[src/rtl/lpf_frame_sequencer.sv]
// Frame sequencer for the frequency-domain LPF: per-beat bin index, frame counting, length-error resync.
// Optional macro LPF_SEQ_ERR_CNT_EN adds err_cnt / err_clr.
`timescale 1ns/1ps
module lpf_frame_sequencer #(
  parameter int unsigned FFT_LEN       = 8192,
  parameter int unsigned INDEX_LEN     = 32,
  parameter int unsigned FRAME_CNT_LEN = 32,
  parameter int unsigned INIT_CUTOFF   = FFT_LEN / 2
) (
  input  logic                     clk,
  input  logic                     aresetn,
  input  logic                     s_tvalid,
  input  logic                     s_tlast,
  input  logic [INDEX_LEN-1:0]     cfg_cutoff,
  input  logic                     cfg_valid,
  output logic                     cfg_ready,
  output logic [INDEX_LEN-1:0]     index,
  output logic [INDEX_LEN-1:0]     cutoff,
  output logic [FRAME_CNT_LEN-1:0] frame_cnt,
  output logic                     in_frame,
  output logic                     len_err,
  output logic                     err_short,
  output logic                     err_long,
  output logic [1:0]               dbg_state
`ifdef LPF_SEQ_ERR_CNT_EN
  ,
  input  logic                     err_clr,
  output logic [15:0]              err_cnt
`endif
);

  typedef enum logic [1:0] {
    S_IDLE   = 2'd0,
    S_FRAME  = 2'd1,
    S_RESYNC = 2'd2
  } state_t;

  localparam logic [INDEX_LEN-1:0] LAST   = INDEX_LEN'(FFT_LEN - 1);
  localparam logic                 SINGLE = (FFT_LEN == 1);

  state_t                   r_state;
  logic [INDEX_LEN-1:0]     r_index;
  logic [INDEX_LEN-1:0]     r_cutoff;
  logic [INDEX_LEN-1:0]     r_shadow;
  logic                     r_pending;
  logic                     r_cfg_ready;
  logic [FRAME_CNT_LEN-1:0] r_frame_cnt;
  logic                     r_in_frame;
  logic                     r_len_err;
  logic                     r_err_short;
  logic                     r_err_long;

  logic                 w_at_last;
  logic                 w_beat_end;
  logic                 w_good;
  logic                 w_short;
  logic                 w_long;
  logic                 w_err;
  logic                 w_close;
  logic                 w_apply;
  logic                 w_xfer;
  logic [INDEX_LEN-1:0] w_clamped;

  assign w_at_last  = (r_index == LAST);
  assign w_beat_end = s_tvalid && s_tlast;
  assign w_good     = w_beat_end && ((r_state == S_FRAME && w_at_last) || (r_state == S_IDLE && SINGLE));
  assign w_short    = w_beat_end && ((r_state == S_FRAME && !w_at_last) || (r_state == S_IDLE && !SINGLE));
  assign w_long     = s_tvalid && !s_tlast &&
                      ((r_state == S_FRAME && w_at_last) || (r_state == S_IDLE && SINGLE));
  assign w_err      = w_short || w_long;
  // A frame closes on any tlast seen while a frame is open; an early tlast in IDLE opens nothing.
  assign w_close    = w_beat_end && (r_state == S_FRAME || r_state == S_RESYNC || (r_state == S_IDLE && SINGLE));

  // cfg handshake: a request transfers on an edge where cfg_valid && cfg_ready; cfg_ready then
  // stays low until the shadow value is applied, so at most one request is ever outstanding.
  assign w_xfer     = cfg_valid && r_cfg_ready;
  assign w_apply    = r_pending && (w_close || (r_state == S_IDLE && !s_tvalid));
  assign w_clamped  = (cfg_cutoff > LAST) ? LAST : cfg_cutoff;

  always_ff @(posedge clk or negedge aresetn) begin
    if (!aresetn) begin
      r_state     <= S_IDLE;
      r_index     <= '0;
      r_cutoff    <= INDEX_LEN'(INIT_CUTOFF);
      r_shadow    <= '0;
      r_pending   <= 1'b0;
      r_cfg_ready <= 1'b1;
      r_frame_cnt <= '0;
      r_in_frame  <= 1'b0;
      r_len_err   <= 1'b0;
      r_err_short <= 1'b0;
      r_err_long  <= 1'b0;
    end else begin
      r_len_err <= w_err;
      if (w_good) r_frame_cnt <= r_frame_cnt + FRAME_CNT_LEN'(1);
`ifdef LPF_SEQ_ERR_CNT_EN
      if (err_clr) begin
        r_err_short <= 1'b0;
        r_err_long  <= 1'b0;
      end else begin
        if (w_short) r_err_short <= 1'b1;
        if (w_long)  r_err_long  <= 1'b1;
      end
`else
      if (w_short) r_err_short <= 1'b1;
      if (w_long)  r_err_long  <= 1'b1;
`endif
      if (w_xfer) begin
        r_shadow    <= w_clamped;
        r_pending   <= 1'b1;
        r_cfg_ready <= 1'b0;
      end else if (w_apply) begin
        r_cutoff    <= r_shadow;
        r_pending   <= 1'b0;
        r_cfg_ready <= 1'b1;
      end

      case (r_state)
        S_IDLE: begin
          if (s_tvalid && !s_tlast) begin
            r_in_frame <= 1'b1;
            if (SINGLE) begin
              r_state <= S_RESYNC;
            end else begin
              r_state <= S_FRAME;
              r_index <= INDEX_LEN'(1);
            end
          end
        end
        S_FRAME: begin
          if (s_tvalid) begin
            if (s_tlast) begin
              r_state    <= S_IDLE;
              r_index    <= '0;
              r_in_frame <= 1'b0;
            end else if (w_at_last) begin
              r_state <= S_RESYNC;
            end else begin
              r_index <= r_index + INDEX_LEN'(1);
            end
          end
        end
        S_RESYNC: begin
          if (w_beat_end) begin
            r_state    <= S_IDLE;
            r_index    <= '0;
            r_in_frame <= 1'b0;
          end
        end
        default: begin
          r_state    <= S_IDLE;
          r_index    <= '0;
          r_in_frame <= 1'b0;
        end
      endcase
    end
  end

`ifdef LPF_SEQ_ERR_CNT_EN
  logic [15:0] r_err_cnt;

  always_ff @(posedge clk or negedge aresetn) begin
    if (!aresetn) begin
      r_err_cnt <= '0;
    end else if (err_clr) begin
      r_err_cnt <= w_err ? 16'd1 : 16'd0;
    end else if (w_err && r_err_cnt != 16'hFFFF) begin
      r_err_cnt <= r_err_cnt + 16'd1;
    end
  end

  assign err_cnt = r_err_cnt;
`endif

  assign cfg_ready = r_cfg_ready;
  assign index     = r_index;
  assign cutoff    = r_cutoff;
  assign frame_cnt = r_frame_cnt;
  assign in_frame  = r_in_frame;
  assign len_err   = r_len_err;
  assign err_short = r_err_short;
  assign err_long  = r_err_long;
  assign dbg_state = r_state;

endmodule
[config.mk]
export PLATFORM = ihp-sg13g2
export DESIGN_NAME = lpf_frame_sequencer
export DESIGN_NICKNAME = d
export VERILOG_FILES = /design/src/rtl/lpf_frame_sequencer.sv
export SDC_FILE = /design/constraint.sdc
export NUM_CORES = 1
export LEC_CHECK = 0
export ABC_AREA = 1
export BUFFER_PORTS_ARGS = -buffer_cell sg13g2_buf_2
export CORE_MARGIN = 22
export CORE_UTILIZATION = 55
export CTS_BUF_LIST = sg13g2_buf_8
export DETAILED_ROUTE_END_ITERATION = 6
export GPL_TIMING_DRIVEN = 0
export HOLD_SLACK_MARGIN = 0.08
export PLACE_DENSITY = 0.87
export SYNTH_ARGS = -nofsm -noshare
export SYNTH_HDL_FRONTEND = slang
export SYNTH_SLANG_ARGS = --single-unit
[constraint.sdc]
create_clock -name clk -period 3.25 [get_ports clk]
set_input_delay 0.325 -clock clk [delete_from_list [all_inputs] [get_ports clk]]
set_output_delay 0.325 -clock clk [all_outputs]
set_load 0.005 [all_outputs]
After elaboration in Yosys (flattened, before gate mapping):

Cells that the tools add are included.

* bits of input ports: 37
* flip-flop bits (word level): 136

* bitwise operators: 1
* add/subtract/negate cells: 2
* muxes and demuxes: 22
* equal/unequal tests: 9
* magnitude comparators: 1
* reductions and logical operators: 24

Operators with widths (count)
* 32-bit 2-to-1 mux: 6
* 32-bit case mux with 3 select lines: 1
* 32-bit by 1-bit adder with 32-bit output, second input constant: 2
* 32-bit by 13-bit == test with 1-bit output, second input constant: 1
* 32-bit by 13-bit > comparator with 1-bit output, second input constant: 1
* 4-bit AND reduction: 3
* 1-bit logical AND: 11
* 2-bit 2-to-1 mux: 5
* 1-bit 2-to-1 mux: 8
* 2-bit != test, second input constant: 3
* 3-bit != test, second input constant: 2
* 2-bit case mux with 3 select lines: 1
* 1-bit logical OR: 4
* 1-bit zero test: 3
* 1-bit case mux with 3 select lines: 1
* 2-bit by 1-bit == test with 1-bit output, second input constant: 1
* 2-bit == test, second input constant: 1
* 2-bit zero test: 1
* 2-bit by 1-bit != test with 1-bit output, second input constant: 1
* 2-bit AND reduction: 1
* 2-bit nonzero test: 1
* 1-bit inverter: 1

Longest topological paths before layout:

Gate-level depths: netlist (run 1).

* depth in word-level cells: 7
* depth in mapped cells: 20
* gate-level depth less buffers: 20

Worst setup path after synthesis (run 1):

Ideal clock, no wire load.

* kind: register -> register
* from: reg r_frame_cnt[1] (netlist: frame_cnt[1])
* to: reg r_frame_cnt[25] (netlist: frame_cnt[25])
* stages on the path, launching flop included: 13
* slack: 1.348 ns
* period minus slack after synthesis: 1.902 ns
* library setup time: 0.119 ns
* data arrival time: 1.783 ns
* path buffers: 0
* cell sequence: dfrbpq_1 -> nand2_2 -> nor2b_2 -> nand4_1 -> nor3_2 -> nand3_1 -> nor3_2 -> nand4_1 -> nor3_2 -> nand4_1 -> nor3_2 -> nand3_1 -> nand2_1

* longest elaborated chain between the ends: 1

RTL lines
* from (decl): RTL line 47 `logic [FRAME_CNT_LEN-1:0] r_frame_cnt;`
* from (signal assigned): RTL line 95 `if (w_good) r_frame_cnt <= r_frame_cnt + FRAME_CNT_LEN'(1);`
* 32-bit by 1-bit adder with 32-bit output: RTL line 95

Every way passes these cells.
A chain may end at the register's enable or synchronous reset.

Final worst setup path (run 1):

* from: reg r_index[0] (netlist: index[0])
* to: reg r_frame_cnt[25] (netlist: frame_cnt[25])

* longest elaborated chain between the ends: 3

RTL lines
* from (decl): RTL line 42 `logic [INDEX_LEN-1:0] r_index;`
* from (signal assigned): RTL line 139 `r_index <= r_index + INDEX_LEN'(1);`
* 32-bit by 13-bit == test with 1-bit output: RTL line 64 `assign w_at_last = (r_index == LAST);`
* 1-bit logical AND (2 in series): RTL line 66 `assign w_good = w_beat_end && ((r_state == S_FRAME && w_at_last) || (r_state == S_IDLE && SINGLE));`

Every way passes these cells.

==> results_dict.tcl, run 1 <==
set metrics [dict create \
    dp_cells 679 \
    postCtsSetupBuffers 0 \
    rsz0062_at_grt "false" \
    clockRootBuffer "buf_8" \
    tightest_slew_ps 273 \
    crit_slowest_cell "nand4_1" \
    antenna_found_initial 0 \
    cp.required_ps 3360 \
    remaining_drc_errors 0 \
    taps 0 \
    ys_ff_latch 98 \
    clk_latency_ps 230 \
    cts-resized-gates 0 \
    path_class "flip-flop to flip-flop" \
    syn_area_um2 8250 \
    utilization_pct 68.7 \
    critPathMaxStageDelay_ps 280 \
    drv_fanout 1 \
    violations "fanout limit" \
    cts_buffers 17 \
    maxSlewViolCount 0 \
    port-buffer-count 120 \
    reg2reg_slack_ps 970 \
    viasPerCell 5.64 \
    routed-via-count 4007 \
    path_depth 13 \
    die_h_um 166 \
    cp-end-kind "flip-flop" \
    maxCapViolCount 0 \
    min_from "cfg_cutoff[7]" \
    arrival_ps 2390 \
    die_x_um 166 \
    grt_first_pass_wirelength_um 27400 \
    hold_buffers 0 \
    wl_metal2_um 9620 \
    cts_max_level 4 \
    synth_top_area_cell "dfrbpq_1" \
    crit_top_cell "nand2_1" \
    syn_to_final_growth_pct 22.8 \
    final_layout_size_suffix_gt1_share_pct 20.6 \
    multiInputGateArea_um2 2820 \
    fmax_mhz 439 \
    clock_skew_ps 5.20 \
    setup_tns_ps 0 \
    relSlewSlack_pct 89.1 \
    final_nets 735 \
    routed_wl_um 17600 \
    path_cells "nand2_1 > nor2_1 > nand2_1 > nor2_2 > nand4_1 > nor3_2 > nand4_1 > nor3_2 > nand4_1 > nor2_2 > nand3_1 > nand2_1 > nand2_1" \
    nFillCells 703 \
    grtUsageTotal_pct 8.59 \
    ant_nets 0 \
    cts_tree "built" \
    syn_inst 515 \
    layout_min_cycle_time_ps 2280 \
    p_leak_nw 351 \
    antenna_cells 0 \
    drt_first_iter_violations 195 \
    wl_metal3_um 7530 \
    finalPower_mw 2.84 \
    cts_sinks 98 \
    grt_max_degree 17 \
    clk_pin_slew_ps 30 \
    path_buf_inv 0 \
    fin_cells 710 \
    dp_hpwl_um 14100 \
    synth.avg_cell_area_um2 16.0 \
    powerDensity_nw_per_um2 281 \
    setup_violations 0 \
    synth_top_area_share_pct 58.2 \
    path_max_fanout 5 \
    outcome "finished with violations" \
    synth.area.top_cells "dfrbpq_1 (58%), nand2_1 (6.3%), inv_1 (4.9%)" \
    drt_pass1_iterations 4 \
    core_um2 14700 \
    post_drt_wl_per_cell_um 24.8 \
    final_hold_viol_count 0 \
    r2r_end "frame_cnt[25]" \
    routabilityCongestion 0.548 \
    worstSetupStartpointType "flip-flop" \
    r2r-start "index[0]" \
    hold_slack_ps 280 \
    ys_seq_area_share_pct 58.2 \
    synth_common_cells "dfrbpq_1 (98), inv_1 (75), nand2_1 (72)" \
    row_count 32 \
    hold-path-cell-count 3 \
    die-area_um2 27700 \
    ir_worst_vdd_mv 3.08 \
    ys_dominant_reg_cell "dfrbpq_1" \
    holdCritPathClass "input pin to flip-flop" \
    ff_latch_area_um2 4800 \
    crit_family "simple AND/OR/NAND/NOR gates" \
    min_delay_worst_endpoint "r_shadow[7]" \
    r2r_cells 13 \
    post-route-period-util_pct 70.1 \
    first_global_vias 4045 \
    clockBufferDepth 2 \
    metal4_length_um 454 \
    initial_core_util_pct 55.9 \
    boundaryPins 140 \
    ys_types 24 \
    grt_overflow 0 \
    ys_warn_count 1 \
    synth.most_common_cell "dfrbpq_1" \
]
[through the flow]
step,setup slack [ps],cell area [um2]
after floorplan,1350,8380
after global placement,1060,9470
after detailed placement,969,9660
after CTS,956,10100
after global routing,681,10100
final,973,10100
[registers in the layout, indices dropped and copies added, names as in the netlist]
signal and flops:
index 32, r_pending 1, len_err 1, in_frame 1
cfg_ready 1, err_short 1, cutoff 13, r_shadow 13
frame_cnt 32, dbg_state 2, err_long 1
[cell usage in the layout (no fill, tap or decap), drive strengths merged]
master	netlist	final
buf	30	193
dfrbpq	98	98
inv	75	89
nand2	73	73
nor2	55	55
nor3	35	35
o21ai	33	33
a21oi	26	26
nand3	23	23
tielo	1	19
xnor2	13	13
nor2b	13	13
xor2	10	10
nand4	9	9
nand2b	5	5
nor4	5	5
a22oi	5	5
and2	3	3
a221oi	2	2
and4	1	1
[report_power, final]
part,total (mW),internal [mW],switching (mW)
Sequential,1.80,1.76,0.0438
Clock,0.699,0.394,0.304
Combinational,0.344,0.136,0.209
Total,2.84,2.29,0.557
[area by class of cell]
cell class | instances | area share (%)
Clock inverter | 14 | 0.752
Timing Repair Buffer | 146 | 12.6
Inverter | 75 | 4.03
Buffer | 30 | 2.15
Sequential cell | 98 | 47.4
Clock buffer | 17 | 3.96
Multi-Input combinational cell | 311 | 27.8
Tie cell | 19 | 1.36
[kinds of logic after synthesis]
family,synth area share [%]
AOI/OAI and AO/OA,7.50
other,0.0880
and+or+nand+nor,22.6
buffers and inverters,7.59
DFF,58.2
xor gates and xnor gates,4.05
[worst max-delay path by stage]
stage / from / end / slack [ps]
after CTS: index[0] / frame_cnt[25] / 960
final: index[0] / frame_cnt[25] / 970
after detailed placement: index[0] / frame_cnt[25] / 970
after global placement: index[0] / frame_cnt[25] / 1060
after floorplan: frame_cnt[1] / frame_cnt[25] / 1350
after global routing: index[0] / frame_cnt[25] / 680
[metal layers]
metal / vias up / share of wire (%) / global-route usage (%)
Metal5: - / 0.034 / 0
Metal4: 4 / 2.6 / 0.0649
Metal3: 108 / 43 / 13.0
Metal2: 1815 / 55 / 22.5
Metal1: 2080 / - / -
[worst reg2reg max path: stages (launching register included)]
cell      delay (ps)
dfrbpq_1         210
nand2_1          110
nor2_1           130
nand2_1           80
nor2_2           110
nand4_1          230
nor3_2           190
nand4_1          280
nor3_2           220
nand4_1          260
nor2_2           140
nand3_1          100
nand2_1           50
nand2_1           50
No activity file was read; power rests on OpenSTA's default activity.
==> run 2: changes to the inputs <==
Settings changed: CORE_UTILIZATION 55 to 47, PLACE_DENSITY 0.87 to 0.79.
Clock period 3.25 ns to 1.9 ns, I/O delays scaled along.
==> results_dict.tcl, run 2 (same netlist as run 1, synthesis figures left out) <==
set metrics [dict create \
    crit_top_cell "nor3_2" \
    drt_first_iter_violations 183 \
    utilization_pct 62.6 \
    cts_buffers 17 \
    min_from "cfg_cutoff[12]" \
    remaining_drc_errors 0 \
    row_count 34 \
    tightest_slew_ps 270 \
    clk_pin_slew_ps 30 \
    drt_pass1_iterations 5 \
    grt_overflow 0 \
    holdCritPathClass "input pin to flip-flop" \
    antenna_found_initial 0 \
    setup_slack_ps 50.5 \
    grt_max_degree 17 \
    reg2reg_slack_ps 50 \
    post_drt_wl_per_cell_um 25.1 \
    dp_hpwl_um 14400 \
    outcome "finished with violations" \
    cp.required_ps 2010 \
    violations "fanout limit" \
    port-buffer-count 120 \
    first_global_vias 4152 \
    path_cells "nor2b_2 > nand4_1 > buf_2 > nor3_2 > nand3_1 > nor3_2 > nand4_1 > nor3_2 > nand4_1 > buf_2 > nor3_2 > nand3_1 > nand2_1" \
    fmax_mhz 541 \
    die_x_um 176 \
    nFillCells 860 \
    cts_tree "built" \
    hold-path-cell-count 3 \
    ir_worst_vdd_mv 5.03 \
    path_buf_inv 2 \
    cts_sinks 98 \
    grtUsageTotal_pct 8.02 \
    routabilityCongestion 0.551 \
    r2r-start "frame_cnt[2]" \
    worstSetupStartpointType "flip-flop" \
    r2r_cells 13 \
    ff_latch_area_um2 4840 \
    boundaryPins 140 \
    mostFrequentLayoutCell "buf_2" \
    grt_first_pass_wirelength_um 28300 \
    final_nets 775 \
    hold_buffers 0 \
    clockBufferDepth 2 \
    rsz0062_at_grt "true" \
    multiInputGateArea_um2 2940 \
    crit_family "simple AND/OR/NAND/NOR gates" \
    clk_latency_ps 230 \
    r2r_end "frame_cnt[25]" \
    path_class "flip-flop to flip-flop" \
    drv_fanout 1 \
    routed_wl_um 18800 \
    dp_slack_ps -397 \
    cp-end-kind "flip-flop" \
    clockRootBuffer "buf_8" \
    final_cell_mix "buf_2 (124), buf_1 (91), inv_1 (83), dfrbpq_1 (78), nand2_1 (59)" \
    maxSlewViolCount 0 \
    core_um2 17000 \
    viasPerCell 5.52 \
    crit_slowest_cell "dfrbpq_1" \
    relSlewSlack_pct 89.2 \
    arrival_ps 1960 \
    powerDensity_nw_per_um2 462 \
    taps 0 \
    maxCapViolCount 0 \
    clock_skew_ps 9.76 \
    ant_nets 0 \
    routed-via-count 4138 \
    path_max_fanout 3 \
    syn_to_final_growth_pct 28.7 \
    initial_core_util_pct 48.6 \
    die_h_um 176 \
    cts_max_level 4 \
    layout_min_cycle_time_ps 1850 \
    setup_violations 0 \
    final_layout_size_suffix_gt1_share_pct 27.6 \
    antenna_cells 0 \
    p_leak_nw 465 \
    min_delay_worst_endpoint "r_shadow[12]" \
    die-area_um2 31100 \
    critPathMaxStageDelay_ps 210 \
    final_hold_viol_count 0 \
    post-route-period-util_pct 97.3 \
]
## run 2: cell types whose count changed in the layout (fill, tap and decap cells not counted), moves of 4 or more
cell	before	now
inv_1	89	83
buf_1	56	91
nand2_2	1	14
dfrbpq_1	98	78
dfrbpq_2	0	20
nand2_1	72	59
nor2_1	53	42
inv_2	0	5
nor2_2	2	13
buf_2	120	124
## run 2: how the worst max path moves through the flow
stage | start | end | slack [ps] | cells past startpoint
2_1_floorplan | frame_cnt[1] | frame_cnt[25] | -2 | 12
3_3_place_gp | index[0] | frame_cnt[25] | -300 | 12
3_5_place_dp | frame_cnt[1] | frame_cnt[25] | -400 | 12
4_1_cts | index[1] | index[31] | 0.5 | 17
5_1_grt | index[17] | frame_cnt[25] | -110 | 15
6_report | frame_cnt[2] | frame_cnt[25] | 50 | 13
## run 2: timing repair
action / in CTS / in global routing
pin swaps: 11 / 27
setup buffers: 17 / 24
setup endpoints to repair: 18 / 24
gates resized for setup: 13 / 47
## run 2: cell type report
cell class	instances	share of cell area, %
flip-flops and latches	98	45.6
clock inverters	14	0.718
clock buffers	17	3.78
plain buffers	30	2.05
repair buffers	186	14.9
multi-input cells	311	27.7
inverters	75	3.98
tie cells	19	1.30
## run 2: through the flow
step                      hold WS [ps]  std cells  total power [mW]  area (um2)  setup TNS, ps
after global placement             264        653              3.64        9470          -1660
after floorplan                    258        533              3.35        8380          -1.91
final                              139        750              4.90       10600              0
after global routing               113        750              5.09       10600           -292
after CTS                          129        727              4.90       10300              0
after detailed placement           277        679              3.69        9660          -3130
## run 2: worst reg2reg max path, stage delays in order (launching register included)
cell and delay (ps):
dfrbpq_1 210, nor2b_2 140, nand4_1 90, buf_2 100, nor3_2 100, nand3_1 140
nor3_2 110, nand4_1 170, nor3_2 130, nand4_1 120, buf_2 120, nor3_2 150
nand3_1 110, nand2_1 50
## run 2: power by group
group	switching [mW]	internal [mW]	total (mW)
clock network	0.538	0.675	1.21
logic	0.358	0.240	0.598
registers	0.0791	3.01	3.09
total	0.975	3.93	4.90
## run 2: metal layers
| metal | routed length [um] | track usage [%] | share of wire, % |
|---|---|---|---|
| Metal3 | 8250 | 12.5 | 44 |
| Metal2 | 10100 | 20.5 | 54 |
| Metal5 | 0 | 0 | 0 |
| Metal4 | 441 | 0 | 2.3 |
==> run 3: changes to the inputs <==
Settings changed: CORE_MARGIN 22 to default.
==> results_dict.tcl, run 3 (same netlist as run 1, synthesis figures left out) <==
set metrics [dict create \
    antenna_cells 0 \
    powerDensity_nw_per_um2 458 \
    clockRootBuffer "buf_8" \
    hold_buffers 0 \
    hold_slack_ps 141 \
    cts_buffers 17 \
    final_nets 787 \
    setup_violations 0 \
    routed-via-count 4166 \
    ant_nets 0 \
    wl_metal2_um 10200 \
    clk_pin_slew_ps 30 \
    routed_wl_um 18400 \
    boundaryPins 140 \
    setup_tns_ps 0 \
    first_global_vias 4121 \
    drv_fanout 1 \
    ff_latch_area_um2 4840 \
    maxSlewViolCount 0 \
    path_max_fanout 4 \
    clock_skew_ps 4.88 \
    taps 0 \
    cp.required_ps 2010 \
    drt_pass1_iterations 4 \
    final_cell_mix "buf_2 (124), buf_1 (103), inv_1 (85), dfrbpq_1 (78), nand2_1 (58)" \
    initial_core_util_pct 48.6 \
    finalPower_mw 4.91 \
    dp_slack_ps -334 \
    antenna_found_initial 0 \
    core_um2 17000 \
    clockBufferDepth 2 \
    dp_cells 681 \
    syn_to_final_growth_pct 29.8 \
    cts_max_level 4 \
    routabilityCongestion 0.545 \
    violations "fanout limit" \
    layout_min_cycle_time_ps 1830 \
    worstSetupStartpointType "flip-flop" \
    grt_overflow 0 \
    maxCapViolCount 0 \
    outcome "finished with violations" \
    wl_metal3_um 7700 \
    setup_slack_ps 71.8 \
    viasPerCell 5.47 \
    drt_first_iter_violations 257 \
    cts_sinks 98 \
    final_layout_size_suffix_gt1_share_pct 27.4 \
    tightest_slew_ps 249 \
    multiInputGateArea_um2 2960 \
    row_count 34 \
    port-buffer-count 120 \
    final_hold_viol_count 0 \
    die-area_um2 28100 \
    ir_worst_vdd_mv 11.7 \
    relSlewSlack_pct 90.1 \
    grt_first_pass_wirelength_um 28000 \
    fin_cells 762 \
    mostFrequentLayoutCell "buf_2" \
    grtUsageTotal_pct 8.74 \
    metal4_length_um 466 \
    clk_latency_ps 230 \
    arrival_ps 1940 \
    rsz0062_at_grt "true" \
    p_leak_nw 464 \
    post_drt_wl_per_cell_um 24.2 \
    cp-end-kind "flip-flop" \
    post-route-period-util_pct 96.2 \
    holdCritPathClass "input pin to flip-flop" \
    dp_hpwl_um 13700 \
    fmax_mhz 547 \
    path_class "flip-flop to flip-flop" \
    remaining_drc_errors 0 \
    die_x_um 167 \
    nFillCells 835 \
    grt_max_degree 17 \
    die_h_um 167 \
    cts_tree "built" \
]
==> run 3: cell types whose count changed in the layout (fill, tap and decap cells not counted) <==
cell and delta:
buf_1 +12, inv_4 -1, nor2_2 +2, nand2_2 +1, a21oi_1 -1, inv_1 +2, inv_2 -1, a21oi_2 +1
nor2_1 -2, nand2_1 -1
==> run 3: per-layer routing <==
| layer | vias to the layer above | track usage, % | part of all wire [%] |
|---|---|---|---|
| Metal5 | - | 0 | 0 |
| Metal4 | 0 | 0.0975 | 2.5 |
| Metal3 | 95 | 12.8 | 42 |
| Metal2 | 1896 | 23.3 | 56 |
| Metal1 | 2175 | - | - |
==> run 3: cell type report <==
class,count,share of cell area (%)
timing repair buffer,198,15.6
sequential,98,45.2
inverter,75,3.88
buffer,30,2.03
multi-input combinational,311,27.6
tie,19,1.29
clock buffer,17,3.74
clock inverter,14,0.712
==> run 3: worst max-delay path, stage by stage (launching register included) <==
cell	delay, ps
dfrbpq_1	220
nand4_1	150
nor2_2	110
nand2_2	60
nor3_2	110
nand3_1	140
nor2_2	100
nand2_2	80
nor2_2	80
nand2_2	80
nor2_2	80
nand2_2	80
nor3_2	130
nand3_1	130
o21ai_1	130
nor2b_1	50
==> run 3: where the power goes <==
group / switching (mW) / internal [mW] / total [mW]
clock network: 0.543 / 0.675 / 1.22
logic: 0.358 / 0.244 / 0.602
registers: 0.0773 / 3.01 / 3.09
total: 0.979 / 3.93 / 4.91
==> run 3: worst paths after layout <==
check / from / endpoint / slack, ps / cells past startpoint
setup reg to reg: index[6] / index[31] / 70 / 15
setup / recovery: index[6] / index[31] / 70 / 15
hold / removal: cfg_cutoff[6] / r_shadow[6] / 140 / 3
max in group asynchronous: aresetn / index[22] / 950 / 4
hold reg to reg: frame_cnt[31] / frame_cnt[31] / 280 / 1
min in group asynchronous: aresetn / r_shadow[4] / 310 / 2
==> run 3: through the flow <==
step | util [%] | cell area [um2]
final | 63.1 | 10700
after global routing | 63.1 | 10700
after CTS | 61.2 | 10400
after detailed placement | 57.0 | 9670
after global placement | 55.8 | 9470
after floorplan | - | 8380
==> run 3: what timing repair did <==
action,in CTS,in global routing
pin swaps,7,19
endpoints found under the setup margin,18,25
setup buffers,25,30
gates resized for setup,12,47
hold endpoints to repair,0,0
